===== src/rtl/mux_pipe.sv =====
`default_nettype none
// mux_pipe: registered N:1 word mux behind a two-entry skid buffer (output + skid entry).
// Optional sticky out-of-range-select flag enabled by defining MUX_PIPE_SELERR_EN.
module mux_pipe #(
  parameter int                WIDTH       = 32,
  parameter int                NUM_IN      = 4,
  parameter logic [WIDTH-1:0]  DEFAULT_VAL = '0,
  localparam int               SEL_W       = (NUM_IN > 1) ? $clog2(NUM_IN) : 1
) (
  input  logic                      clk_i,
  input  logic                      rst_i,
  input  logic                      flush_i,
  input  logic [NUM_IN*WIDTH-1:0]   data_i,
  input  logic [SEL_W-1:0]          select_i,
  input  logic                      valid_i,
  output logic                      ready_o,
  output logic [WIDTH-1:0]          data_o,
  output logic                      valid_o,
  input  logic                      ready_i,
  output logic                      sel_err_o
);

  typedef enum logic [1:0] {
    EMPTY = 2'd0,
    ONE   = 2'd1,
    TWO   = 2'd2
  } state_t;

  state_t           state;
  logic [WIDTH-1:0] skid_data;
  logic [WIDTH-1:0] sel_word;
  logic             accept;
  logic             drain;

  assign accept = valid_i && ready_o;
  assign drain  = valid_o && ready_i;

  // Unmatched selects fall through to DEFAULT_VAL, so the output is never X.
  always_comb begin
    sel_word = DEFAULT_VAL;
    for (int k = 0; k < NUM_IN; k++) begin
      if (select_i == SEL_W'(k)) begin
        sel_word = data_i[k*WIDTH +: WIDTH];
      end
    end
  end

  always_ff @(posedge clk_i) begin
    if (!rst_i) begin
      state     <= EMPTY;
      data_o    <= '0;
      skid_data <= '0;
      valid_o   <= 1'b0;
      ready_o   <= 1'b1;
    end else if (flush_i) begin
      state   <= EMPTY;
      valid_o <= 1'b0;
      ready_o <= 1'b1;
    end else begin
      case (state)
        EMPTY: begin
          if (accept) begin
            data_o  <= sel_word;
            valid_o <= 1'b1;
            state   <= ONE;
          end
        end
        ONE: begin
          if (accept && drain) begin
            data_o <= sel_word;
          end else if (accept) begin
            // Output entry is stalled; park the new word and stop accepting.
            skid_data <= sel_word;
            ready_o   <= 1'b0;
            state     <= TWO;
          end else if (drain) begin
            valid_o <= 1'b0;
            state   <= EMPTY;
          end
        end
        TWO: begin
          if (drain) begin
            data_o  <= skid_data;
            ready_o <= 1'b1;
            state   <= ONE;
          end
        end
        default: begin
          state   <= EMPTY;
          valid_o <= 1'b0;
          ready_o <= 1'b1;
        end
      endcase
    end
  end

`ifdef MUX_PIPE_SELERR_EN
  logic sel_err;
  logic in_range;

  assign in_range  = int'(select_i) < NUM_IN;
  assign sel_err_o = sel_err;

  // Sticky until reset; flush leaves it alone.
  always_ff @(posedge clk_i) begin
    if (!rst_i) begin
      sel_err <= 1'b0;
    end else if (accept && !in_range) begin
      sel_err <= 1'b1;
    end
  end
`else
  assign sel_err_o = 1'b0;
`endif

endmodule
`default_nettype wire


===== config.mk =====
export PLATFORM = ihp-sg13g2
export DESIGN_NAME = mux_pipe
export DESIGN_NICKNAME = d
export VERILOG_FILES = /design/src/rtl/mux_pipe.sv
export SDC_FILE = /design/constraint.sdc
export NUM_CORES = 1
export LEC_CHECK = 0
export BUFFER_PORTS_ARGS = -buffer_cell sg13g2_buf_2
export CAP_MARGIN = 15
export CORE_ASPECT_RATIO = 0.5
export CORE_MARGIN = 20
export CORE_UTILIZATION = 54
export CTS_BUF_LIST = sg13g2_buf_8
export DETAILED_ROUTE_END_ITERATION = 12
export GPL_ROUTABILITY_DRIVEN = 0
export HOLD_SLACK_MARGIN = 0.03
export PLACE_DENSITY_LB_ADDON = 0.25
export SYNTH_ARGS = -nofsm -noshare
export SYNTH_HDL_FRONTEND = slang
export SYNTH_SLANG_ARGS = --single-unit

===== constraint.sdc =====
create_clock -name clk_i -period 2.14 [get_ports clk_i]
set_input_delay 0.428 -clock clk_i [delete_from_list [all_inputs] [get_ports clk_i]]
set_output_delay 0.428 -clock clk_i [all_outputs]
set_load 0.05 [all_outputs]

* After elaboration in Yosys (flattened, before gate mapping)
Cells that the tools add are included.
** Storage, ports and cells
- Memories kept :: 0
- Output and inout port bits :: 35
- Bits in writable memories :: 0
- Logic and storage cells :: 58
- Flip-flop bits (word level) :: 68
- ROM bits :: 0
- Input port bits :: 135
- Bits in latches :: 0
** Cells by class
- Eq/ne operators :: 13
- Muxes and demuxes :: 23
- Bitwise logic cells :: 5
- Shift-type cells :: 0
- Add/sub/neg operators :: 0
- Reduce and logical (&&, ||, !) cells :: 12
- $mul :: 0
- $lt $le $gt $ge :: 0
- Div/mod/pow operators :: 0
** Operators with widths (number)
- two-way mux 32 bit :: 7
- one-hot mux 32 bit (3 select lines) :: 1
- != test 2 bit (second input constant) :: 7
- AND reduction 4 bit :: 3
- two-way mux 2 bit :: 5
- AND reduction 5 bit :: 2
- two-way mux 1 bit :: 7
- == test 2 bit (second input constant) :: 3
- one-hot mux 1 bit (3 select lines) :: 2
- one-hot mux 2 bit (3 select lines) :: 1
- inverter 1 bit :: 5
- == test 2 x 1 -> 1 bit (second input constant) :: 2
- logical NOT 2 bit :: 2
- logical AND 1 bit :: 3
- != test 3 bit (second input constant) :: 1
- nonzero test 3 bit :: 1
- OR reduction 2 bit :: 1

* Longest topological paths before layout
Gate-level depths: netlist of the first run.
- Depth in word-level cells :: 7
- Depth in mapped cells :: 8
- Mapped depth without buffers :: 4

* Worst setup path after synthesis of the first run
Ideal clock, no wire load.
- Path type :: input-to-reg
- From :: input port select_i[1]
- To :: register data_o[28]
- Setup slack :: 0.908 ns
- Stages :: 6
- Data arrival time :: 1.112 ns
- Required time :: 2.021 ns
- Buffers on the path :: 2
- Library setup time :: 0.119 ns
- Cell sequence :: buf_2 > buf_8 > mux4_1 > nand2_1 > a221oi_1 > a21o_1
** On the way
- Word-level cells in the longest chain between the ends :: 7
- Elaborated cells on any way between the ends :: 11
- Classes of those cells :: 3 x eq/ne; 7 x mux; 1 x reduce/logical
** RTL lines
- start, declared :: RTL line 14 : input logic [SEL_W-1:0] select_i,
- logical NOT 2 bit :: RTL line 42 : if (select_i == SEL_W'(k)) begin
- two-way mux 32 bit (3 in a row) :: RTL line 42
- two-way mux 32 bit (*) :: RTL line 42
- two-way mux 32 bit, on equally long branches :: RTL line 69, 62
- one-hot mux 32 bit (3 select lines) (*) :: RTL line 60 : case (state)
- end signal, assigned :: RTL line 63 : data_o <= sel_word;
- end signal, assigned :: RTL line 70 : data_o <= sel_word;
- end signal, assigned :: RTL line 83 : data_o <= skid_data;
- end, declared :: RTL line 17 : output logic [WIDTH-1:0] data_o,
Mark *: on every way between the ends. The rest lies on a longest branch, timed or not. The select of a mux whose other input is x is not followed.
A chain may end at the register's enable or synchronous reset.

* Final worst setup path of the first run
- From :: register state[1]
- To :: register data_o[20]
** On the way
- Word-level cells in the longest chain between the ends :: 3
- Elaborated cells on any way between the ends :: 9
- Classes of those cells :: 5 x eq/ne; 1 x mux; 3 x reduce/logical
** RTL lines
- start, declared :: RTL line 29 : state_t state;
- start signal, assigned :: RTL line 50 : state <= EMPTY;
- start signal, assigned :: RTL line 56 : state <= EMPTY;
- start signal, assigned :: RTL line 65 : state <= ONE;
- == test 2 x 1 -> 1 bit, or another cell as far along :: RTL line 60
- != test 2 bit (no source line) or nonzero test 3 bit (tied branches)
- AND reduction 5 bit (no source line)
Parallel ways exist; a longest one is shown, timed or not.

==> out/metrics.yaml, run 1 <==
wl_mm: 17.9
vdd_ir_drop_max_uv: 5690
p_switching_mw: 0.607
io_buffers: 168
overflow: 0
setup-violations-final: 0
ys_ff_latch: 68
start_util_pct: 58.5
firstDrtPassIters: 4
synth_cell_types: 26
drv_fanout: 1
dieHeight_microns: 126
whs_endpoint: "data_o[13]"
setup_ws_ns: 0.599
antenna_found_initial: 0
die_w_microns: 211
wire_per_inst_microns: 26.3
setup_tns_ns: 0
numCtsBuffers: 17
p_leak_nw: 292
crit_path_end_kind: "register"
htree_levels: 4
fillers: 605
r2r_start: "state[1]"
reg2regPathDepth: 5
nets: 804
min_from: "data_o[13]"
drv_slew: 0
viasPerCell: 5.47
pre_cts_slack_ns: 0.389
fin_area_sq_um: 9930
clk_latency_ns: 0.22
syn_area_per_cell_sq_um: 19.5
p_int_mw: 2.57
cts_resized: 0
layout-drive-gt1-share_pct: 28.7
grt_pass1_wl_mm: 27.5
grt_pass1_vias: 3980
std_cell_rows: 21
layout_min_cycle_time_ns: 1.54
coreArea_sq_um: 13600
ys_seq_area_share_pct: 42.0
max_freq_mhz: 649
nWellTaps: 0
diodes: 0
first_iter_violations: 193
hp-class: "register to register"
grt_setup_unrepaired: "false"
r2r-end: "data_o[20]"
clockBufferDepth: 2
worstPathArrival_ns: 1.65
final_cell_mix: "buf_2, nand2_1, dfrbpq_1, tiehi, buf_1"
routed-via-count: 3712
cts_setup_buffers: 0
outcome: "finished, violations left"
fin_crit_sh_pct: 72.0
dr_wl_metal3_mm: 7.67
seqPwrFrac_pct: 56.5
hold_slack_ns: 0.306
slew_headroom_pct: 76.4
r2r_slack_ns: 0.60
crit_path_max_fanout: 8
whs_path_depth: 1
ios: 170
routed-wl-metal4_microns: 359
cp.required_ns: 2.25
cts_hold_buf: 0
drc_errors: 0
syn_area_sq_um: 7930
die_area_sq_um: 26600
grt_util_all_layers_pct: 8.98
final_common_cell: "buf_2"
cts_tree: "done"
clkPwrFrac_pct: 30.4
antenna_left: 0
switching_share_pct: 19.1
syn_inst: 407
wl_metal2_mm: 9.86
post-route-util_pct: 73.2
final_hold_viol_count: 0
combPwrFrac_pct: 13.1
postPlaceCellArea_sq_um: 9460
clock_skew_ns: 0.00323
grt_max_degree: 17
power_density_nw_per_um2: 320
worstMarginPinSlew_ns: 0.592
dpl.hpwl_mm: 14.8
root_buffer: "buf_8"
crit_path_start_kind: "register"
clock_sinks: 68
ys_warn_count: 1
worstSetupPathType: "register to register"
failed_checks: "fanout limit"
clk_pin_slew_ns: 0.03
syn_to_final_growth_pct: 25.2
max_cap_violations: 0
-- worst max path at each step --
| stage | startpoint | end | slack (ns) | depth (start not counted) |
|---|---|---|---|---|
| 3_3_place_gp | valid_i | data_o[21] | 0.42 | 6 |
| 5_1_grt | state[1] | data_o[24] | 0.45 | 5 |
| 6_report | state[1] | data_o[20] | 0.60 | 5 |
| 2_1_floorplan | select_i[1] | data_o[28] | 0.91 | 6 |
| 4_1_cts | state[1] | data_o[20] | 0.58 | 5 |
| 3_5_place_dp | valid_i | data_o[20] | 0.39 | 6 |
-- metal layers --
layer | vias to the layer above | track usage (%) | share of wire [%]
Metal1 | 2020 | - | -
Metal2 | 1600 | 22.8 | 55
Metal3 | 92 | 14.2 | 43
Metal4 | 0 | 0 | 2.0
Metal5 | - | 0 | 0
-- power groups by stage --
stage	combinational [mW]	clock, mW	sequential, mW
floorplan	0.240	0	1.86
global placement	0.404	0	1.81
detailed placement	0.412	0	1.81
CTS	0.415	0.975	1.79
global route	0.447	1.03	1.80
finish	0.415	0.966	1.79
-- worst max-delay path, stage by stage (launching register included) --
cell      delay, ns
dfrbpq_1       0.25
nand3b_1       0.18
nor2_1         0.06
a221oi_1       0.51
buf_1          0.28
a21o_1         0.15
-- state kept, by name (all words and copies together) (netlist names) --
register,cells
valid_o,1
skid_data,32
data_o,32
ready_o,1
state,2
-- cells in the mapped netlist (all sizes together) --
cell	count	share of area, %
nand2	102	9.4
nor2b	3	0.34
and2	1	0.11
inv	3	0.21
nand2b	35	4.0
a22oi	1	0.14
mux4	32	15
and3	1	0.16
tielo	1	0.091
buf	46	11
or2	1	0.11
o21ai	2	0.23
a21oi	34	3.9
nor4	1	0.27
nand3	2	0.23
nor2	3	0.27
dfrbpq	68	42
a221oi	33	6.0
nor3	1	0.11
nand3b	1	0.16
tiehi	1	0.091
a21o	35	5.6
-- cell families after synthesis --
| family | synth area share, % |
|---|---|
| DFF | 42.0 |
| and+or+nand+nor | 15.2 |
| buffers and inverters | 11.4 |
| other | 0.183 |
| muxes | 15.4 |
| AOI/OAI and AO/OA | 15.9 |
-- metrics by stage --
stage / total power [mW] / cells
global route: 3.27 / 679
finish: 3.18 / 679
global placement: 2.21 / 650
floorplan: 2.10 / 474
CTS: 3.18 / 679
detailed placement: 2.22 / 650
-- final cells by class --
| type | instances | area, sq um | area share (%) |
|---|---|---|---|
| clock buffer | 17 | 401 | 4.04 |
| clock inverter | 12 | 65.3 | 0.658 |
| inverter | 3 | 16.3 | 0.164 |
| multi-input combinational | 288 | 3690 | 37.1 |
| sequential | 68 | 3330 | 33.5 |
| tie | 69 | 501 | 5.04 |
| timing repair buffer | 222 | 1930 | 19.4 |
No activity file was read; power rests on OpenSTA's default activity.
==> inputs of run 2 (changes only) <==
CORE_UTILIZATION = 48   (was 54)
clock period = 1.4 ns   (was 2.14 ns; I/O delays follow)
==> run 2 against run 1 <==
  * Clock-buffer cell count unchanged
  * Final cell count is 1.0% higher
  * Sequential power rose by 53%
  * Register-to-register slack got worse by 0.44 ns
  * Global-route usage fell by 0.83 points
  * Non-clock buffer count increased by 7
  * First-iteration DRC count is 7.8% higher
  * The run still ends with fanout limit unresolved
==> out/metrics.yaml, run 2 (same netlist as run 1, synthesis figures left out) <==
crit_path_end_kind: "register"
max_cap_violations: 0  # unchanged
grt_max_degree: 17  # unchanged
firstDrtPassIters: 4  # unchanged
layout_min_cycle_time_ns: 1.24  # -0.299 ns
ios: 170  # unchanged
clock_skew_ns: 0.00501  # +0.00177 ns
wire_per_inst_microns: 26.6  # +0.82%
die_area_sq_um: 29000  # +9.3%
slew_headroom_pct: 92.6  # +16 points
worstPathArrival_ns: 1.36  # -0.29 ns
crit_path_max_fanout: 8  # unchanged
syn_to_final_growth_pct: 27.7
cp_slowest_cell: "dfrbpq_1"
fin_crit_sh_pct: 88.7  # +17 points
worstSetupPathType: "register to register"
cp.required_ns: 1.51  # -0.74 ns
drc_errors: 0  # unchanged
dieHeight_microns: 131  # +4.1%
crit_path_start_kind: "register"
hp-class: "register to register"
worstSetupStartpoint: "ready_o"
clockBufferDepth: 2  # unchanged
overflow: 0  # unchanged
first_iter_violations: 208  # +7.8%
pre_cts_slack_ns: 0.0564  # -0.333 ns
reg_top3: "data_o x32, skid_data x32, state x2"
io_buffers: 168  # unchanged
antenna_found_initial: 0  # unchanged
outcome: "finished, violations left"
nets: 811  # +0.87%
std_cell_rows: 23  # +9.5%
power_density_nw_per_um2: 482  # +51%
r2r_start: "ready_o"
final_cell_mix: "buf_2, nand2_1, dfrbpq_1, tiehi, buf_1"
vdd_ir_drop_max_uv: 18900  # +230%
htree_levels: 4  # unchanged
r2r_slack_ns: 0.16  # -0.44 ns
worstMarginPinSlew_ns: 0.186  # -0.407 ns
crit_family: "compound AO/OA/AOI/OAI gates"
drv_slew: 0  # unchanged
start_util_pct: 50.3  # -8.2 points
cts_resized: 0  # unchanged
grt_setup_unrepaired: "false"
dpl.hpwl_mm: 15.2  # +2.9%
path_buf_inv: 2  # +1
setup-violations-final: 0  # unchanged
grt_pass1_wl_mm: 27.2  # -0.94%
wl_mm: 18.2  # +1.9%
viasPerCell: 5.47  # +0.13%
nWellTaps: 0  # unchanged
drv_fanout: 1  # unchanged
fin_area_sq_um: 10100  # +2.0%
layout-drive-gt1-share_pct: 30.8  # +2.0 points
routed-via-count: 3755  # +1.2%
postPlaceCellArea_sq_um: 9670  # +2.1%
coreArea_sq_um: 15800  # +16%
p_leak_nw: 415  # +42%
antenna_left: 0  # unchanged
grt_pass1_vias: 3953  # -0.68%
clk_latency_ns: 0.23  # about the same
cts_tree: "done"
setup_tns_ns: 0  # unchanged
crit_path_max_incr_delay_ns: 0.22  # -0.29 ns
clk_pin_slew_ns: 0.03  # about the same
die_w_microns: 222  # +4.9%
max_freq_mhz: 805  # +24%
root_buffer: "buf_8"
final_common_cell: "buf_2"
hold_slack_ns: 0.303  # -0.00235 ns
setup_ws_ns: 0.158  # -0.441 ns
min_from: "skid_data[15]"
cp_cell_sequence: "nand3b_1 -> a21o_1 -> buf_2 -> buf_2 -> a221oi_1 -> a21o_1"
clock_sinks: 68  # unchanged
cts_hold_buf: 0  # unchanged
grt_util_all_layers_pct: 8.16  # -0.83 points
cts_setup_buffers: 0  # unchanged
failed_checks: "fanout limit"
diodes: 0  # unchanged
final_hold_viol_count: 0  # unchanged
numCtsBuffers: 17  # unchanged
-- run 2: changes by cell type in the layout (fill, tap and decap cells not counted) --
cell | previous run | this run
buf_8 | 17 | 24
buf_2 | 175 | 180
buf_4 | 0 | 4
buf_1 | 47 | 38
-- run 2: final cells by class --
type                            instances  area, sq um
Clock inverter                         12         65.3
Sequential cell                        68         3330
Tie cell                               69          501
Inverter                                3         16.3
Fill cell                             806         5640
Multi-Input combinational cell        288         3690
Timing Repair Buffer                  229         2130
Clock buffer                           17          401
-- run 2: power by group --
part | internal [mW] | switching [mW]
Sequential | 2.72 | 0.0238
Clock | 0.908 | 0.574
Combinational | 0.320 | 0.340
-- run 2: stage by stage --
step	total power, mW	utilization (%)	instances
5_1_grt	5.02	64.2	686
2_1_floorplan	3.22	-	474
3_3_place_gp	3.41	61.3	657
4_1_cts	4.91	64.2	686
6_report	4.88	64.2	686
3_5_place_dp	3.42	61.3	657
-- run 2: tightest hold or removal path, delay by kind of cell (launching register included) --
kind	cells	cell delay (ns)
AO/OA/AOI/OAI	1	0.05
flip-flops	1	0.18
AND/OR/NAND/NOR	1	0.04
-- run 2: final timing paths --
| check | depth (start not counted) | to |
|---|---|---|
| worst max-delay path | 6 | data_o[17] |
| worst min-delay path | 2 | skid_data[15] |
| worst max register to register | 6 | data_o[17] |
| worst min register to register | 2 | skid_data[15] |
-- run 2: metal layers --
metal,track usage [%],routed length (microns)
Metal5,0,26
Metal4,0.136,271
Metal3,12.6,7730
Metal2,20.8,10200
==> inputs of run 3 (changes only) <==
PLACE_DENSITY = 0.84   (was default)
PLACE_DENSITY_LB_ADDON = default   (was 0.25)
==> run 3 against run 2 <==
  * Sequential power barely moved
  * Non-clock buffer count increased by 2
  * Final cell count up 0.29%
  * Hold slack lost 0.011 ns
  * Clock power hardly changed
  * The run still ends with fanout limit unresolved
  * Global-route usage up 0.46 points
  * Critical endpoint is now data_o[25]
==> out/metrics.yaml, run 3 (same netlist as run 1, synthesis figures left out) <==
outcome: "finished, violations left"
failed_checks: "fanout limit"
clk_pin_slew_ns: 0.03  # about the same
crit_path_start_kind: "register"
p_switching_mw: 0.927  # -1.2%
setup_ws_ns: 0.0826  # -0.0750 ns
final_cell_mix: "buf_2, nand2_1, tiehi"
nets: 813  # +0.25%
drv_slew: 0  # unchanged
worstSetupPathType: "register to register"
hp-class: "input port to register"
coreArea_sq_um: 15800  # unchanged
cp_cell_sequence: "nand3b_1 -> buf_1 -> a21o_1 -> buf_4 -> buf_1 -> a221oi_1 -> a21o_1"
grt_max_degree: 17  # unchanged
drc_errors: 0  # unchanged
root_buffer: "buf_8"
cp_slowest_cell: "dfrbpq_2"
std_cell_rows: 23  # unchanged
final_hold_viol_count: 0  # unchanged
max_cap_violations: 0  # unchanged
r2r-end: "data_o[25]"
reg2regPathDepth: 7  # +1
whs_endpoint: "skid_data[5]"
layout_min_cycle_time_ns: 1.32  # +0.0750 ns
start_util_pct: 50.3  # unchanged
antenna_found_initial: 0  # unchanged
clock_skew_ns: 0.00325  # -0.00175 ns
total_power_mw: 4.87  # -0.30%
vdd_ir_drop_max_uv: 5860  # -69%
crit_path_end_kind: "register"
ios: 170  # unchanged
io_buffers: 168  # unchanged
first_iter_violations: 191  # -8.2%
wire_per_inst_microns: 27.6  # +4.0%
grt_pass1_wl_mm: 28.5  # +4.7%
worstMarginPinSlew_ns: 0.235  # +0.0491 ns
cp.required_ns: 1.51  # about the same
grt_pass1_vias: 3966  # +0.33%
viasPerCell: 5.52  # +0.93%
layout-drive-gt1-share_pct: 30.7  # -0.089 points
reg_top3: "data_o x32, skid_data x32, state x2"
setup-violations-final: 0  # unchanged
cts_tree: "done"
crit_path_max_incr_delay_ns: 0.21  # about the same
worstPathArrival_ns: 1.42  # +0.06 ns
htree_levels: 4  # unchanged
wl_mm: 19.0  # +4.3%
grt_util_all_layers_pct: 8.62  # +0.46 points
die_area_sq_um: 29000  # unchanged
p_leak_nw: 417  # +0.47%
min_from: "rst_i"
whs_path_depth: 3  # +1
clockBufferDepth: 2  # unchanged
worstSetupStartpoint: "state[1]"
fin_crit_sh_pct: 94.1  # +5.4 points
clk_latency_ns: 0.22  # about the same
setup_tns_ns: 0  # unchanged
numCtsBuffers: 17  # unchanged
hold_slack_ns: 0.293  # -0.0107 ns
p_int_mw: 3.94  # about the same
clock_sinks: 68  # unchanged
nWellTaps: 0  # unchanged
r2r_start: "state[1]"
seqPwrFrac_pct: 56.3  # +0.2 points
post-route-util_pct: 64.1  # -0.18 points
power_density_nw_per_um2: 482  # about the same
switching_share_pct: 19.0  # -0.17 points
crit_path_max_fanout: 8  # unchanged
dpl.hpwl_mm: 16.0  # +5.2%
routed-via-count: 3801  # +1.2%
drv_fanout: 1  # unchanged
final_common_cell: "buf_2"
combPwrFrac_pct: 13.6  # about the same
syn_to_final_growth_pct: 27.3
firstDrtPassIters: 4  # unchanged
dieHeight_microns: 131  # unchanged
overflow: 0  # unchanged
antenna_left: 0  # unchanged
slew_headroom_pct: 90.6  # -2.0 points
max_freq_mhz: 759  # -5.7%
clkPwrFrac_pct: 30.1  # -0.3 points
die_w_microns: 222  # unchanged
r2r_slack_ns: 0.08  # -0.07 ns
diodes: 0  # unchanged
pre_cts_slack_ns: 0.0270  # -0.0294 ns
[run 3: changes by cell type in the layout (fill, tap and decap cells not counted)]
cell      delta
buf_1        +3
buf_2        +2
buf_8        -3
dfrbpq_1     -1
dfrbpq_2     +1
[run 3: layout make-up]
class	count	area, sq um
multi-input combinational	288	3690
tie	69	501
fill	804	5670
clock inverter	12	65.3
timing repair buffer	231	2100
sequential	68	3330
clock buffer	17	401
inverter	3	16.3
[run 3: per-layer routing]
layer	routed length, microns	vias to the layer above	share of wire [%]	GRT usage, %
Metal5	20	-	0.11	0
Metal4	465	3	2.4	0.0605
Metal3	7290	81	38	12.1
Metal2	11200	1678	59	23.6
Metal1	-	2039	-	-
[run 3: repair_timing]
action | 4_1_cts | 5_1_grt
hold buffers | 0 | 0
gates resized for setup | 0 | 4
setup buffers | 0 | 2
hold endpoints to repair | 0 | 0
setup endpoints to repair | 0 | 20
[run 3: power by group through the flow]
| stage | clock network [mW] | registers, mW | logic [mW] |
|---|---|---|---|
| 3_3_place_gp | 0 | 2.77 | 0.639 |
| 4_1_cts | 1.50 | 2.74 | 0.658 |
| 3_5_place_dp | 0 | 2.77 | 0.655 |
| 6_report | 1.47 | 2.74 | 0.660 |
| 2_1_floorplan | 0 | 2.85 | 0.366 |
| 5_1_grt | 1.57 | 2.75 | 0.707 |
[run 3: through the flow]
stage | instance area (sq um) | std cells
floorplan | 8420 | 474
CTS | 10100 | 686
detailed placement | 9620 | 657
finish | 10100 | 688
global route | 10100 | 688
global placement | 9620 | 657
[run 3: how the worst max path moves through the flow]
| stage | cells past startpoint | to | slack, ns |
|---|---|---|---|
| global placement | 7 | skid_data[26] | 0.07 |
| floorplan | 7 | data_o[23] | 0.22 |
| CTS | 6 | skid_data[26] | 0.08 |
| detailed placement | 7 | skid_data[26] | 0.03 |
| global route | 7 | data_o[26] | -0.002 |
| finish | 7 | data_o[25] | 0.08 |
[run 3: worst max-delay path: cells and delay by family (launching register included)]
family	cells	cell delay, ns
AOI/OAI and AO/OA	3	0.43
buffers and inverters	3	0.36
DFF	1	0.21
and+or+nand+nor	1	0.19
